**src/rtl/gate_tester_pkg.sv**
```systemverilog
`default_nettype none
// ============================================================================
// gate_tester_pkg : FSM states, gate-select codes and the 2-input gate model
// Rev 1.0
// ============================================================================
package gate_tester_pkg;

  typedef enum logic [2:0] {
    ST_IDLE   = 3'd0,
    ST_DRIVE  = 3'd1,
    ST_SETTLE = 3'd2,
    ST_SAMPLE = 3'd3,
    ST_DONE   = 3'd4
  } state_t;

  localparam logic [1:0] SEL_AND  = 2'b00;
  localparam logic [1:0] SEL_OR   = 2'b01;
  localparam logic [1:0] SEL_XOR  = 2'b10;
  localparam logic [1:0] SEL_NAND = 2'b11;

  function automatic logic gate_eval(input logic [1:0] sel, input logic a, input logic b);
    logic y;
    case (sel)
      SEL_AND:  y = a & b;
      SEL_OR:   y = a | b;
      SEL_XOR:  y = a ^ b;
      default:  y = ~(a & b);
    endcase
    return y;
  endfunction

  // Index of the lowest mismatching vector; 0 when the mask is clear.
  function automatic logic [1:0] first_set(input logic [3:0] m);
    logic [1:0] r;
    if (m[0])      r = 2'd0;
    else if (m[1]) r = 2'd1;
    else if (m[2]) r = 2'd2;
    else if (m[3]) r = 2'd3;
    else           r = 2'd0;
    return r;
  endfunction

endpackage
`default_nettype wire

```
**src/rtl/sync_2ff.sv**
```systemverilog
`default_nettype none
// ============================================================================
// sync_2ff : 1-bit two-flop synchroniser, synchronous active-low reset to 0
// Rev 1.0
// ============================================================================
module sync_2ff (
  input  logic clk,
  input  logic rst_n,
  input  logic d,
  output logic q
);

  logic meta_q;
  logic sync_q;

  always_ff @(posedge clk) begin
    if (!rst_n) begin
      meta_q <= 1'b0;
      sync_q <= 1'b0;
    end else begin
      meta_q <= d;
      sync_q <= meta_q;
    end
  end

  assign q = sync_q;

endmodule
`default_nettype wire

```
**src/rtl/tt_um_gate_tester.sv**
```systemverilog
`default_nettype none
// ============================================================================
// tt_um_gate_tester : drives a/b to an external 2-input gate tile and checks
// its answer against a truth-table model. Optional: GATE_TESTER_LOOPBACK_EN.
// Rev 1.0
// ============================================================================
module tt_um_gate_tester
  import gate_tester_pkg::*;
#(
  parameter int SETTLE_CYCLES = 4
) (
  input  logic       clk,
  input  logic       rst_n,
  input  logic       ena,
  input  logic [7:0] ui_in,
  output logic [7:0] uo_out,
  input  logic [7:0] uio_in,
  output logic [7:0] uio_out,
  output logic [7:0] uio_oe
);

  localparam logic [3:0] CNT_LOAD = 4'(SETTLE_CYCLES - 1);

  logic start_s, resp_s, start_rise;
  logic start_s_d_q;

  state_t      state_q, state_d;
  logic [1:0]  sel_q, sel_d, idx_q, idx_d, first_q, first_d;
  logic [3:0]  cnt_q, cnt_d, err_q, err_d;
  logic        a_q, a_d, b_q, b_d, busy_q, busy_d;
  logic        done_q, done_d, pass_q, pass_d, fail_q, fail_d;
  logic        exp_bit, resp_bit;

  sync_2ff u_sync_start (.clk(clk), .rst_n(rst_n), .d(ui_in[0]), .q(start_s));
  sync_2ff u_sync_resp  (.clk(clk), .rst_n(rst_n), .d(ui_in[1]), .q(resp_s));

  assign start_rise = start_s & ~start_s_d_q;
  assign exp_bit    = gate_eval(sel_q, a_q, b_q);

`ifdef GATE_TESTER_LOOPBACK_EN
  assign resp_bit = ui_in[7] ? exp_bit : resp_s;
`else
  assign resp_bit = resp_s;
`endif

  always_ff @(posedge clk) begin
    if (!rst_n) begin
      state_q     <= ST_IDLE;
      start_s_d_q <= 1'b0;
      sel_q       <= 2'd0;
      idx_q       <= 2'd0;
      cnt_q       <= 4'd0;
      a_q         <= 1'b0;
      b_q         <= 1'b0;
      busy_q      <= 1'b0;
      done_q      <= 1'b0;
      pass_q      <= 1'b0;
      fail_q      <= 1'b0;
      first_q     <= 2'd0;
      err_q       <= 4'd0;
    end else begin
      state_q     <= state_d;
      start_s_d_q <= start_s;
      sel_q       <= sel_d;
      idx_q       <= idx_d;
      cnt_q       <= cnt_d;
      a_q         <= a_d;
      b_q         <= b_d;
      busy_q      <= busy_d;
      done_q      <= done_d;
      pass_q      <= pass_d;
      fail_q      <= fail_d;
      first_q     <= first_d;
      err_q       <= err_d;
    end
  end

  always_comb begin
    state_d = state_q;
    case (state_q)
      ST_IDLE:   if (start_rise) state_d = ST_DRIVE;
      ST_DRIVE:  state_d = ST_SETTLE;
      ST_SETTLE: if (cnt_q == 4'd0) state_d = ST_SAMPLE;
      ST_SAMPLE: state_d = (idx_q == 2'd3) ? ST_DONE : ST_DRIVE;
      ST_DONE:   state_d = ST_IDLE;
      default:   state_d = ST_IDLE;
    endcase
  end

  // Results and a/b hold their values outside the states that update them.
  always_comb begin
    sel_d   = sel_q;
    idx_d   = idx_q;
    cnt_d   = cnt_q;
    a_d     = a_q;
    b_d     = b_q;
    busy_d  = busy_q;
    done_d  = done_q;
    pass_d  = pass_q;
    fail_d  = fail_q;
    first_d = first_q;
    err_d   = err_q;
    case (state_q)
      ST_IDLE: begin
        if (start_rise) begin
          done_d  = 1'b0;
          pass_d  = 1'b0;
          fail_d  = 1'b0;
          err_d   = 4'd0;
          first_d = 2'd0;
          sel_d   = ui_in[3:2];
          idx_d   = 2'd0;
          busy_d  = 1'b1;
        end
      end
      ST_DRIVE: begin
        a_d   = idx_q[1];
        b_d   = idx_q[0];
        cnt_d = CNT_LOAD;
      end
      ST_SETTLE: begin
        if (cnt_q != 4'd0) cnt_d = cnt_q - 4'd1;
      end
      ST_SAMPLE: begin
        if (resp_bit != exp_bit) err_d[idx_q] = 1'b1;
        if (idx_q != 2'd3) idx_d = idx_q + 2'd1;
      end
      ST_DONE: begin
        busy_d  = 1'b0;
        done_d  = 1'b1;
        pass_d  = (err_q == 4'd0);
        fail_d  = |err_q;
        first_d = first_set(err_q);
      end
      default: ;
    endcase
  end

  assign uo_out  = {first_q, fail_q, pass_q, done_q, busy_q, b_q, a_q};
  assign uio_out = {4'd0, err_q};
  assign uio_oe  = 8'h0F;

  logic unused_inputs;
  assign unused_inputs = &{1'b0, ena, ui_in[7:4], uio_in};

endmodule
`default_nettype wire

```
**config.mk**
```make
export PLATFORM = ihp-sg13g2
export DESIGN_NAME = tt_um_gate_tester
export DESIGN_NICKNAME = d
export VERILOG_FILES = /design/src/rtl/gate_tester_pkg.sv /design/src/rtl/sync_2ff.sv /design/src/rtl/tt_um_gate_tester.sv
export SDC_FILE = /design/constraint.sdc
export NUM_CORES = 1
export LEC_CHECK = 0
export BUFFER_PORTS_ARGS = -buffer_cell sg13g2_buf_1
export CAP_MARGIN = 20
export CORE_MARGIN = 30
export CORE_UTILIZATION = 47
export DETAILED_ROUTE_END_ITERATION = 16
export PLACE_DENSITY = 0.75
export SETUP_SLACK_MARGIN = 0.02
export SLEW_MARGIN = 0
export SYNTH_ARGS = -nofsm -noshare
export SYNTH_HDL_FRONTEND = slang
export SYNTH_SLANG_ARGS = --single-unit
```
**constraint.sdc**
```tcl
create_clock -name clk -period 0.9 [get_ports clk]
set_clock_uncertainty 0.1 [all_clocks]
set_input_delay 0.09 -clock clk [delete_from_list [all_inputs] [get_ports clk]]
set_output_delay 0.09 -clock clk [all_outputs]
set_load 0.02 [all_outputs]
```
# Yosys cells after proc, flatten, opt, wreduce, memory -nomap -nowiden
# Cells that the tools add are included.
# word_totals
register_bits	28
latch_bits	0
mem_bits_rw	0
mem_bits_ro	0
word_cells	84
mem_count	0
# op_classes
addsub	2
n_mul	0
div_mod_pow	0
n_lt_le_gt_ge	2
n_eq_ne	14
n_shift	0
muxes	26
bitwise_logic	7
reduce_logical	16
# op_table
op	n
4-bit one-hot mux with 2 select lines	2
2-bit two-way mux	6
4-bit two-way mux	3
2-bit != test, second input constant	6
3-bit one-hot mux with 4 select lines	1
3-bit two-way mux	3
4-bit zero test	2
1-bit one-hot mux with 2 select lines	4
2-bit one-hot mux with 2 select lines	2
2-bit AND reduction	4
3-bit by 2-bit equality test with 1-bit output, second input constant	2
3-bit AND reduction	2
2-bit nonzero test	3
2-bit equality test, second input constant	2
4-bit OR	1
4-bit nonzero test	1
4-bit OR reduction	1
4-bit by 1-bit subtractor with 4-bit output, second input constant	1
3-bit by 1-bit equality test with 1-bit output, second input constant	1
3-bit equality test, second input constant	1
3-bit zero test	1
2-bit by 3-bit less-than comparator with 1-bit output, second input constant	1
1-bit two-way mux	3
1-bit one-hot mux with 3 select lines	1
other kinds (11)	13

# Longest topological paths before layout
# Gate-level depths: netlist of the first run.
# depth
ltp_word	7
ltp_mapped	6
ltp_nobuf	5

# By module
# A second synthesis of the first run with hierarchy kept.
# unflattened
cells_unflattened	165
area_unflattened_um2	2565.4
# modules_own_cells
mod	instances	cells_per_inst	area_each_um2
tt_um_gate_tester	1	155	2318.7
sync_2ff	2	5	123.4

# Worst setup path before layout of the first run
# No wires, ideal clock.
# synth_timing
path_kind	register -> register
startpoint	reg state_q[1]
endpoint	reg err_q[0]
t_arrival_ns	0.721
slack_ns	-0.049
stages_incl_launch_ff	7
path_buffers	1
period_less_slack_ns	0.949
path_cell_list	dfrbpq_1 > inv_1 > and3_1 > buf_4 > nor2_2 > nand3_1 > o21ai_1
# synth_between
elab_chain_cells	3
word_cells_on_any_way	7
classes_between	eq/ne (3); mux (1); reduce/logical (3)
# synth_rtl
item	line	rtl
from (decl)	tt_um_gate_tester.sv:27	state_t state_q, state_d;
from (signal assigned)	tt_um_gate_tester.sv:62	state_q <= state_d;
3-bit by 2-bit equality test with 1-bit output / 3-bit zero test (equally long branches)	tt_um_gate_tester.sv:103	case (state_q)
2-bit != test (no source line) / 2-bit nonzero test (equally long branches)	-	
3-bit AND reduction (no source line)	-	
to (signal assigned)	tt_um_gate_tester.sv:74	err_q <= err_d;
to (decl)	tt_um_gate_tester.sv:29	logic [3:0] cnt_q, cnt_d, err_q, err_d;
# Parallel ways exist; a longest one is shown, timed or not.
# A chain may end at the register's enable or synchronous reset.

# Final worst setup path of the first run
# layout_timing
startpoint	reg state_q[0]
endpoint	reg b_q
# layout_between
elab_chain_cells	1
# layout_rtl
item	line	rtl
3-bit by 1-bit equality test with 1-bit output	tt_um_gate_tester.sv:103	
to (signal assigned)	tt_um_gate_tester.sv:54	b_q <= 1'b0;
to (signal assigned)	tt_um_gate_tester.sv:68	b_q <= b_d;
to (decl)	tt_um_gate_tester.sv:30	logic a_q, a_d, b_q, b_d, busy_q, busy_d;
# No other way between the ends.

==> results of run 1 <==
routing by layer:
layer | track usage, % | share of wire, % | vias up
Metal5 | 0 | 0 | -
Metal4 | 0.131 | 2.4 | 0
Metal3 | 5.99 | 43 | 18
Metal2 | 9.55 | 55 | 511
Metal1 | - | - | 639
final cells by class:
type	count	area share [%]
sequential	28	42.4
inverter	7	1.28
multi-input combinational	96	29.6
tie	40	8.90
clock buffer	8	2.89
timing repair buffer	57	15.0
timing repair:
action | 4_1_cts | 5_1_grt
setup endpoints to repair | 21 | 23
gates resized for setup | 19 | 10
gates cloned | 0 | 0
hold endpoints to repair | 4 | 0
pin swaps | 22 | 9
setup buffers | 8 | 0
hold buffers | 4 | 0
final timing paths:
| path | end | startpoint | depth (start not counted) | slack (ns) |
|---|---|---|---|---|
| worst min register to register | u_sync_start.q | u_sync_start.meta_q | 1 | 0.17 |
| worst max-delay path | b_q | state_q[0] | 5 | -0.06 |
| worst min-delay path | cnt_q[2] | rst_n | 3 | 0.01 |
| worst max register to register | b_q | state_q[0] | 5 | -0.06 |
cell usage after synthesis, drive strengths merged:
cell type | n | area share [%]
xnor2 | 2 | 1.2
a22oi | 2 | 0.88
or3 | 1 | 0.52
dfrbpq | 28 | 56
nor2 | 18 | 5.6
inv | 7 | 1.6
nand2 | 17 | 5.0
nand3b | 3 | 1.6
a21oi | 12 | 4.4
nand2b | 1 | 0.37
a221oi | 1 | 0.59
nor3 | 8 | 3.0
and2 | 9 | 3.3
or2 | 2 | 0.74
nor4 | 2 | 0.89
nor2b | 1 | 0.52
and3 | 1 | 0.52
buf | 22 | 6.9
tielo | 1 | 0.30
tiehi | 1 | 0.30
o21ai | 11 | 4.1
nand3 | 5 | 1.8
sequential cells by signal, indices dropped and copies added (netlist names):
| name | flops |
|---|---|
| a_q | 1 |
| b_q | 1 |
| busy_q | 1 |
| cnt_q | 4 |
| done_q | 1 |
| err_q | 4 |
| fail_q | 1 |
| first_q | 2 |
| idx_q | 2 |
| pass_q | 1 |
| sel_q | 2 |
| start_s_d_q | 1 |
| state_q | 3 |
| u_sync_resp.meta_q | 1 |
| u_sync_resp.q | 1 |
| u_sync_start.meta_q | 1 |
| u_sync_start.q | 1 |
worst register-to-register path, stage delays in order (launching register included):
cell      delay, ns
dfrbpq_2       0.21
buf_1          0.09
nand3b_1       0.12
buf_2          0.13
o21ai_1        0.09
and2_1         0.10
per-stage QoR:
| step | setup TNS [ns] | worst slack, ns | std cells |
|---|---|---|---|
| CTS | -0.444 | -0.0431 | 237 |
| floorplan | 0 | 0.00325 | 193 |
| finish | -0.698 | -0.0618 | 236 |
| detailed placement | -0.533 | -0.0644 | 217 |
| global placement | -0.199 | -0.0365 | 217 |
| global route | -1.65 | -0.119 | 236 |
power by group through the flow:
| stage | Sequential (mW) | Clock [mW] | Combinational (mW) |
|---|---|---|---|
| after global routing | 1.84 | 0.574 | 0.486 |
| after CTS | 1.83 | 0.528 | 0.413 |
| after detailed placement | 1.85 | 0 | 0.353 |
| after global placement | 1.84 | 0 | 0.334 |
| final | 1.83 | 0.505 | 0.436 |
| after floorplan | 1.85 | 0 | 0.220 |
kinds of logic (layout without fill, tap and decap cells):
kind of cell / Yosys count / in the layout / share of synthesized area (%)
XOR/XNOR: 2 / 2 / 1.18
AO/OA/AOI/OAI: 26 / 26 / 9.98
flip-flops: 28 / 28 / 55.9
buffers and inverters: 29 / 72 / 8.50
AND/OR/NAND/NOR: 68 / 68 / 23.9
other: 2 / 40 / 0.591
==> results.py, run 1 <==
metrics = {
    "outcome": {
        "status": "complete, but fails checks",
        "violations": "negative setup slack",
    },
    "setup_path": {
        "worstPathRequired_ns": 0.88,
        "max_stage_delay_ns": 0.21,
        "path_max_fanout": 6,
        "critical_path.top_delay_family": "buffers and inverters",
        "critPathSlowestCell": "dfrbpq_2",
        "worstSetupPathType": "register to register",
        "critPathLaunchType": "register",
        "arrival_ns": 0.95,
        "crit_path_cell_trace": "buf_1 -> nand3b_1 -> buf_2 -> o21ai_1 -> and2_1",
        "worstSetupEndpointType": "register",
        "path_buf_inv": 2,
    },
    "global_route": {
        "grt_max_degree": 9,
        "grt_pass1_wl_um": 7250,
        "track_usage_pct": 3.81,
        "grt.overflow.total": 0,
        "grt_pass1_vias": 1183,
        "antenna_found_initial": 0,
    },
    "place": {
        "dp_hpwl_um": 3630,
        "gp_congestion": 0.504,
        "io_buffers": 17,
        "placed_area_um2": 2910,
    },
    "routing": {
        "wl_metal4_um": 115,
        "drc": 0,
        "firstDrtPassIters": 4,
        "vias": 1168,
        "antenna_left": 0,
        "wl_um": 4830,
        "wl_per_cell_um": 20.5,
        "drtIter0Drc": 36,
        "route.metal3.wl_um": 2060,
        "post_drt_via_cell_ratio": 4.95,
        "wl_metal2_um": 2660,
    },
    "clock_tree": {
        "clock_latency_ns": 0.20,
        "cts-htree-levels": 2,
        "clk_pin_slew_ns": 0.05,
        "cts_buffer_depth": 2,
        "cts_tree": "done",
        "cts_inserted_buffers": 5,
        "cts.sink_count": 28,
        "ctsRootBufferMaster": "buf_4",
    },
    "cells_and_area": {
        "post-route-util_pct": 63.1,
        "fin_area_um2": 3260,
        "nNetsFinal": 254,
        "syn_to_final_growth_pct": 32.9,
        "regArea_um2": 1380,
        "layout_commonest_cell": "buf_1",
        "fillers": 266,
        "drive_above_1_share_pct": 19.1,
        "diodes": 0,
        "final_cell_mix": "buf_1, tiehi, dfrbpq_1, nor2_1, nand2_1",
        "multi_input_area_um2": 965,
    },
    "die": {
        "core-area_um2": 5170,
        "n_tap_cell": 0,
        "initial_core_util_pct": 47.5,
        "dieArea_um2": 17500,
        "boundaryPins": 43,
        "die_h_um": 132,
        "floorplan.die.width_um": 132,
        "num_rows": 19,
    },
    "sta": {
        "hold_ws_ns": 0.00986,
        "drv_fanout": 0,
        "worst_pin_slew_ns": 0.192,
        "finalSetupViolCount": 19,
        "rsz0062_at_grt": "true",
        "slew_headroom_pct": 92.3,
        "slew_viol_final": 0,
        "setup_ws_ns": -0.0618,
        "finalCriticalPeriod_ns": 0.962,
        "final.period_utilization_pct": 107,
        "final_hold_viol_count": 0,
        "timing.fmax_mhz": 1040,
    },
    "worst_hold_path": {
        "worstHoldPathType": "primary input to register",
    },
    "synthesis": {
        "synth_warnings": 1,
        "syn_area_um2": 2450,
        "synthCells": 155,
        "synth_seq_area_share_pct": 55.9,
        "avgSynthCellArea_um2": 15.8,
        "yosysUniqueCellTypes": 26,
        "ys_ff_latch": 28,
    },
    "power": {
        "vdd_drop_max_mv": 9.14,
        "power_density_nw_per_um2": 850,
        "power_mw": 2.77,
        "pwr-share-comb_pct": 15.7,
        "p_clk_share_pct": 18.2,
        "switching_share_pct": 20.2,
        "p_int_mw": 2.21,
        "netSwitchingPower_mw": 0.561,
        "seq_power_share_pct": 66.1,
        "cellLeakagePower_nw": 135,
    },
    "run": {
        "drv_cap": 0,
    },
}
No activity file was read; power rests on OpenSTA's default activity.
==> inputs of run 2 (changes only) <==
CORE_ASPECT_RATIO = 1.75   (was not set)
CORE_UTILIZATION = 30   (was 47)
GPL_TIMING_DRIVEN = 0   (was not set)
PLACE_DENSITY = 0.51   (was 0.75)
==> results.py, run 2 (synthesized netlist as in run 1, its figures left out) <==
metrics = {
    "place": {
        "gp_congestion": 0.484,
        "dp_slack_ns": -0.116,
        "dp_hpwl_um": 3690,
        "io_buffers": 17,
        "placed_area_um2": 2880,
    },
    "sta": {
        "final.period_utilization_pct": 108,
        "drv_fanout": 0,
        "rsz0062_at_grt": "true",
        "finalCriticalPeriod_ns": 0.969,
        "slew_viol_final": 0,
        "fin_tns_setup_ns": -0.755,
        "final_hold_viol_count": 0,
        "finalSetupViolCount": 16,
        "setup_ws_ns": -0.0690,
        "hold_ws_ns": 0.00654,
        "worst_pin_slew_ns": 0.217,
        "timing.fmax_mhz": 1030,
        "slew_headroom_pct": 91.3,
    },
    "die": {
        "initial_core_util_pct": 31.0,
        "core-area_um2": 7930,
        "n_tap_cell": 0,
        "num_rows": 31,
        "dieArea_um2": 23100,
        "boundaryPins": 43,
        "floorplan.die.width_um": 128,
        "die_h_um": 180,
    },
    "run": {
        "drv_cap": 0,
    },
    "power": {
        "cellLeakagePower_nw": 292,
        "power_density_nw_per_um2": 814,
        "switching_share_pct": 19.5,
        "p_int_mw": 2.19,
        "vdd_drop_max_mv": 8.17,
        "p_clk_share_pct": 18.5,
        "netSwitchingPower_mw": 0.533,
        "seq_power_share_pct": 67.6,
        "pwr-share-comb_pct": 13.9,
    },
    "clock_tree": {
        "clock_latency_ns": 0.20,
        "cts-htree-levels": 2,
        "ctsRootBufferMaster": "buf_4",
        "cts_inserted_buffers": 5,
        "cts.sink_count": 28,
        "cts_buffer_depth": 2,
        "cts_tree": "done",
        "clk_pin_slew_ns": 0.05,
    },
    "cells_and_area": {
        "reg_top3": "cnt_q (4), err_q (4), state_q (3)",
        "diodes": 0,
        "syn_to_final_growth_pct": 36.5,
        "final_cell_mix": "buf_1, tiehi, dfrbpq_1, nor2_1, nand2_1",
        "fillers": 525,
        "nNetsFinal": 263,
        "post-route-util_pct": 42.3,
        "layout_commonest_cell": "buf_1",
        "fin_area_um2": 3350,
        "drive_above_1_share_pct": 19.2,
    },
    "outcome": {
        "violations": "negative setup slack",
        "status": "complete, but fails checks",
    },
    "worst_hold_path": {
        "worstHoldPathType": "primary input to register",
        "holdCritStartpoint": "rst_n",
    },
    "setup_path": {
        "arrival_ns": 0.94,
        "reg2reg_from": "u_sync_start.q",
        "worstSetupEndpointType": "register",
        "path_max_fanout": 6,
        "r2r_setup_slack_ns": -0.07,
        "critPathLaunchType": "register",
        "worstPathRequired_ns": 0.88,
        "worstSetupPathType": "register to register",
        "cp-startpoint": "u_sync_start.q",
    },
    "routing": {
        "firstDrtPassIters": 4,
        "wl_um": 4700,
        "wl_per_cell_um": 19.2,
        "vias": 1084,
        "antenna_left": 0,
        "drc": 0,
        "post_drt_via_cell_ratio": 4.42,
        "drtIter0Drc": 31,
    },
    "global_route": {
        "grt_max_degree": 9,
        "grt_pass1_vias": 1088,
        "grt.overflow.total": 0,
        "track_usage_pct": 2.86,
        "grt_pass1_wl_um": 7040,
        "antenna_found_initial": 0,
    },
}
-- run 2: layout make-up --
cell class | instances | area [µm²] | area share [%]
repair buffers | 44 | 381 | 11.4
inverters | 7 | 43.5 | 1.30
multi-input cells | 96 | 976 | 29.1
plain buffers | 22 | 183 | 5.47
clock buffers | 8 | 94.3 | 2.82
flip-flops and latches | 28 | 1380 | 41.3
tie cells | 40 | 290 | 8.66
-- run 2: repair_timing --
item	CTS	global route
gates cloned	0	0
setup endpoints to repair	22	23
hold endpoints to repair	4	0
setup buffers	17	4
gates resized for setup	16	14
hold buffers	4	0
pin swaps	14	9
-- run 2: worst max-delay path: stages, from the launching register on --
cell	delay, ns
dfrbpq_1	0.19
nor2b_2	0.12
and3_1	0.14
buf_8	0.09
buf_1	0.06
buf_1	0.07
a21oi_2	0.03
nor2_1	0.05
-- run 2: power by group through the flow --
| stage | registers (mW) | logic (mW) | clock network, mW |
|---|---|---|---|
| after floorplan | 1.85 | 0.220 | 0 |
| after global placement | 1.87 | 0.269 | 0 |
| after CTS | 1.84 | 0.355 | 0.527 |
| after global routing | 1.85 | 0.423 | 0.565 |
| final | 1.84 | 0.378 | 0.506 |
| after detailed placement | 1.87 | 0.274 | 0 |
-- run 2: final timing paths --
check                    to  cells after the start
min reg2reg  u_sync_start.q                      1
max reg2reg          busy_q                      7
max                  busy_q                      7
min                sel_q[1]                      3
-- run 2: metrics by stage --
step / cells / power (mW)
after floorplan: 193 / 2.07
after global placement: 210 / 2.14
after detailed placement: 212 / 2.15
after CTS: 241 / 2.72
after global routing: 245 / 2.84
final: 245 / 2.73
-- run 2: metal layers --
| metal | vias up | routed length [µm] | global-route usage [%] | share of wire (%) |
|---|---|---|---|---|
| Metal1 | 659 | - | - | - |
| Metal2 | 423 | 2890 | 8.08 | 61 |
| Metal3 | 2 | 1810 | 3.85 | 38 |
| Metal4 | 0 | 4 | 0 | 0.085 |
| Metal5 | - | 0 | 0 | 0 |
==> inputs of run 3 (changes only) <==
clock period = 0.89 ns   (was 0.9 ns; I/O delays follow)
==> results.py, run 3 (synthesized netlist as in run 1, its figures left out) <==
metrics = {
    "die": {
        "boundaryPins": 43,
        "n_tap_cell": 0,
        "initial_core_util_pct": 31.0,
        "dieArea_um2": 23100,
        "core-area_um2": 7930,
        "floorplan.die.width_um": 128,
        "die_h_um": 180,
        "num_rows": 31,
    },
    "cells_and_area": {
        "diodes": 0,
        "drive_above_1_share_pct": 17.1,
        "layout_commonest_cell": "buf_1",
        "final_cell_mix": "buf_1, tiehi, dfrbpq_1, nand2_1, nor2_1",
        "fillers": 520,
        "post-route-util_pct": 42.7,
        "regArea_um2": 1380,
        "multi_input_area_um2": 965,
        "syn_to_final_growth_pct": 38.0,
        "nNetsFinal": 269,
        "fin_area_um2": 3390,
        "reg_top3": "cnt_q (4), err_q (4), state_q (3)",
    },
    "place": {
        "placed_area_um2": 2890,
        "dp_hpwl_um": 3660,
        "gp_congestion": 0.500,
        "io_buffers": 17,
    },
    "setup_path": {
        "arrival_ns": 0.97,
        "crit_path_cell_trace": "inv_2 -> and3_1 -> buf_8 -> nor2_2 -> nand3_1 -> o21ai_1",
        "path_max_fanout": 7,
        "path_buf_inv": 2,
        "worstPathRequired_ns": 0.86,
        "worstSetupPathType": "register to register",
        "critPathLaunchType": "register",
        "critPathSlowestCell": "dfrbpq_2",
        "max_stage_delay_ns": 0.23,
        "critical_path.top_delay_family": "simple AND/OR/NAND/NOR gates",
        "worstSetupEndpointType": "register",
    },
    "sta": {
        "setup_ws_ns": -0.107,
        "worst_pin_slew_ns": 0.208,
        "final_hold_viol_count": 3,
        "slew_viol_final": 0,
        "fin_tns_setup_ns": -1.11,
        "finalSetupViolCount": 20,
        "finalCriticalPeriod_ns": 0.997,
        "drv_fanout": 0,
        "hold_ws_ns": -0.00619,
        "rsz0062_at_grt": "true",
        "final.period_utilization_pct": 112,
        "slew_headroom_pct": 91.7,
        "timing.fmax_mhz": 1000,
    },
    "global_route": {
        "grt_max_degree": 9,
        "grt_pass1_wl_um": 7520,
        "antenna_found_initial": 0,
        "grt_pass1_vias": 1200,
        "track_usage_pct": 3.05,
        "grt.overflow.total": 0,
    },
    "clock_tree": {
        "cts_inserted_buffers": 5,
        "clock_latency_ns": 0.20,
        "cts.sink_count": 28,
        "cts_tree": "done",
        "cts_buffer_depth": 2,
        "ctsRootBufferMaster": "buf_4",
        "cts-htree-levels": 2,
        "clk_pin_slew_ns": 0.05,
    },
    "power": {
        "netSwitchingPower_mw": 0.559,
        "seq_power_share_pct": 66.9,
        "cellLeakagePower_nw": 293,
        "p_int_mw": 2.23,
        "power_density_nw_per_um2": 822,
        "vdd_drop_max_mv": 8.43,
        "pwr-share-comb_pct": 14.2,
        "power_mw": 2.78,
        "p_clk_share_pct": 18.9,
        "switching_share_pct": 20.1,
    },
    "routing": {
        "wl_metal4_um": 15,
        "antenna_left": 0,
        "post_drt_via_cell_ratio": 4.69,
        "route.metal3.wl_um": 1920,
        "wl_um": 4890,
        "drtIter0Drc": 28,
        "vias": 1176,
        "wl_per_cell_um": 19.5,
        "drc": 0,
        "firstDrtPassIters": 4,
        "wl_metal2_um": 2950,
    },
    "worst_hold_path": {
        "worstHoldPathType": "primary input to register",
    },
    "run": {
        "drv_cap": 0,
    },
    "outcome": {
        "status": "complete, but fails checks",
        "violations": "negative hold slack, negative setup slack",
    },
}
==> run 3: changes by cell type in the layout (fill, tap and decap cells not counted), sizes merged <==
cell | before | now
buf | 70 | 76
==> run 3: path summary, 6_finish.rpt <==
kind / start / endpoint / slack, ns / cells past startpoint
setup reg to reg: state_q[1] / err_q[2] / -0.11 / 6
hold / removal: rst_n / cnt_q[2] / -0.006 / 3
setup / recovery: state_q[1] / err_q[2] / -0.11 / 6
hold reg to reg: u_sync_resp.meta_q / u_sync_resp.q / 0.17 / 1
==> run 3: repair_timing <==
item	CTS	global route
pin swaps	16	5
gates resized for setup	16	10
hold buffers	4	0
hold endpoints to repair	4	0
setup endpoints to repair	22	22
setup buffers	22	5
cloned	0	0
==> run 3: metrics by stage <==
step                std cells  hold slack [ns]  worst slack, ns
CTS                       246          0.00362           -0.114
floorplan                 193           0.0803         -0.00675
global route              251          0.00609           -0.192
finish                    251         -0.00619           -0.107
global placement          210            0.139           -0.152
detailed placement        212            0.143           -0.139
==> run 3: worst register-to-register path: cells and delay by family, from the launching register on <==
family	cells	stage delay, ns
simple gates	3	0.30
buf+inv	2	0.13
flops	1	0.23
compound gates	1	0.11
==> run 3: final cells by class <==
type                    count  share of cell area (%)
repair buffers             50                    12.8
plain buffers              22                    5.25
inverters                   7                    1.34
tie cells                  40                    8.57
clock buffers               8                    2.79
multi-input cells          96                    28.5
flip-flops and latches     28                    40.8
==> run 3: per-layer routing <==
metal	share of wire, %	up-vias	global-route usage [%]
Metal5	0	-	0
Metal4	0.31	0	0
Metal3	39	6	4.37
Metal2	60	502	8.29
Metal1	-	668	-
==> run 3: power groups by stage <==
stage                     clock network (mW)  registers, mW  logic, mW
final                                  0.526           1.86      0.396
after global routing                   0.587           1.86      0.447
after CTS                              0.551           1.86      0.378
after detailed placement                   0           1.90      0.277
after global placement                     0           1.90      0.275
after floorplan                            0           1.88      0.226
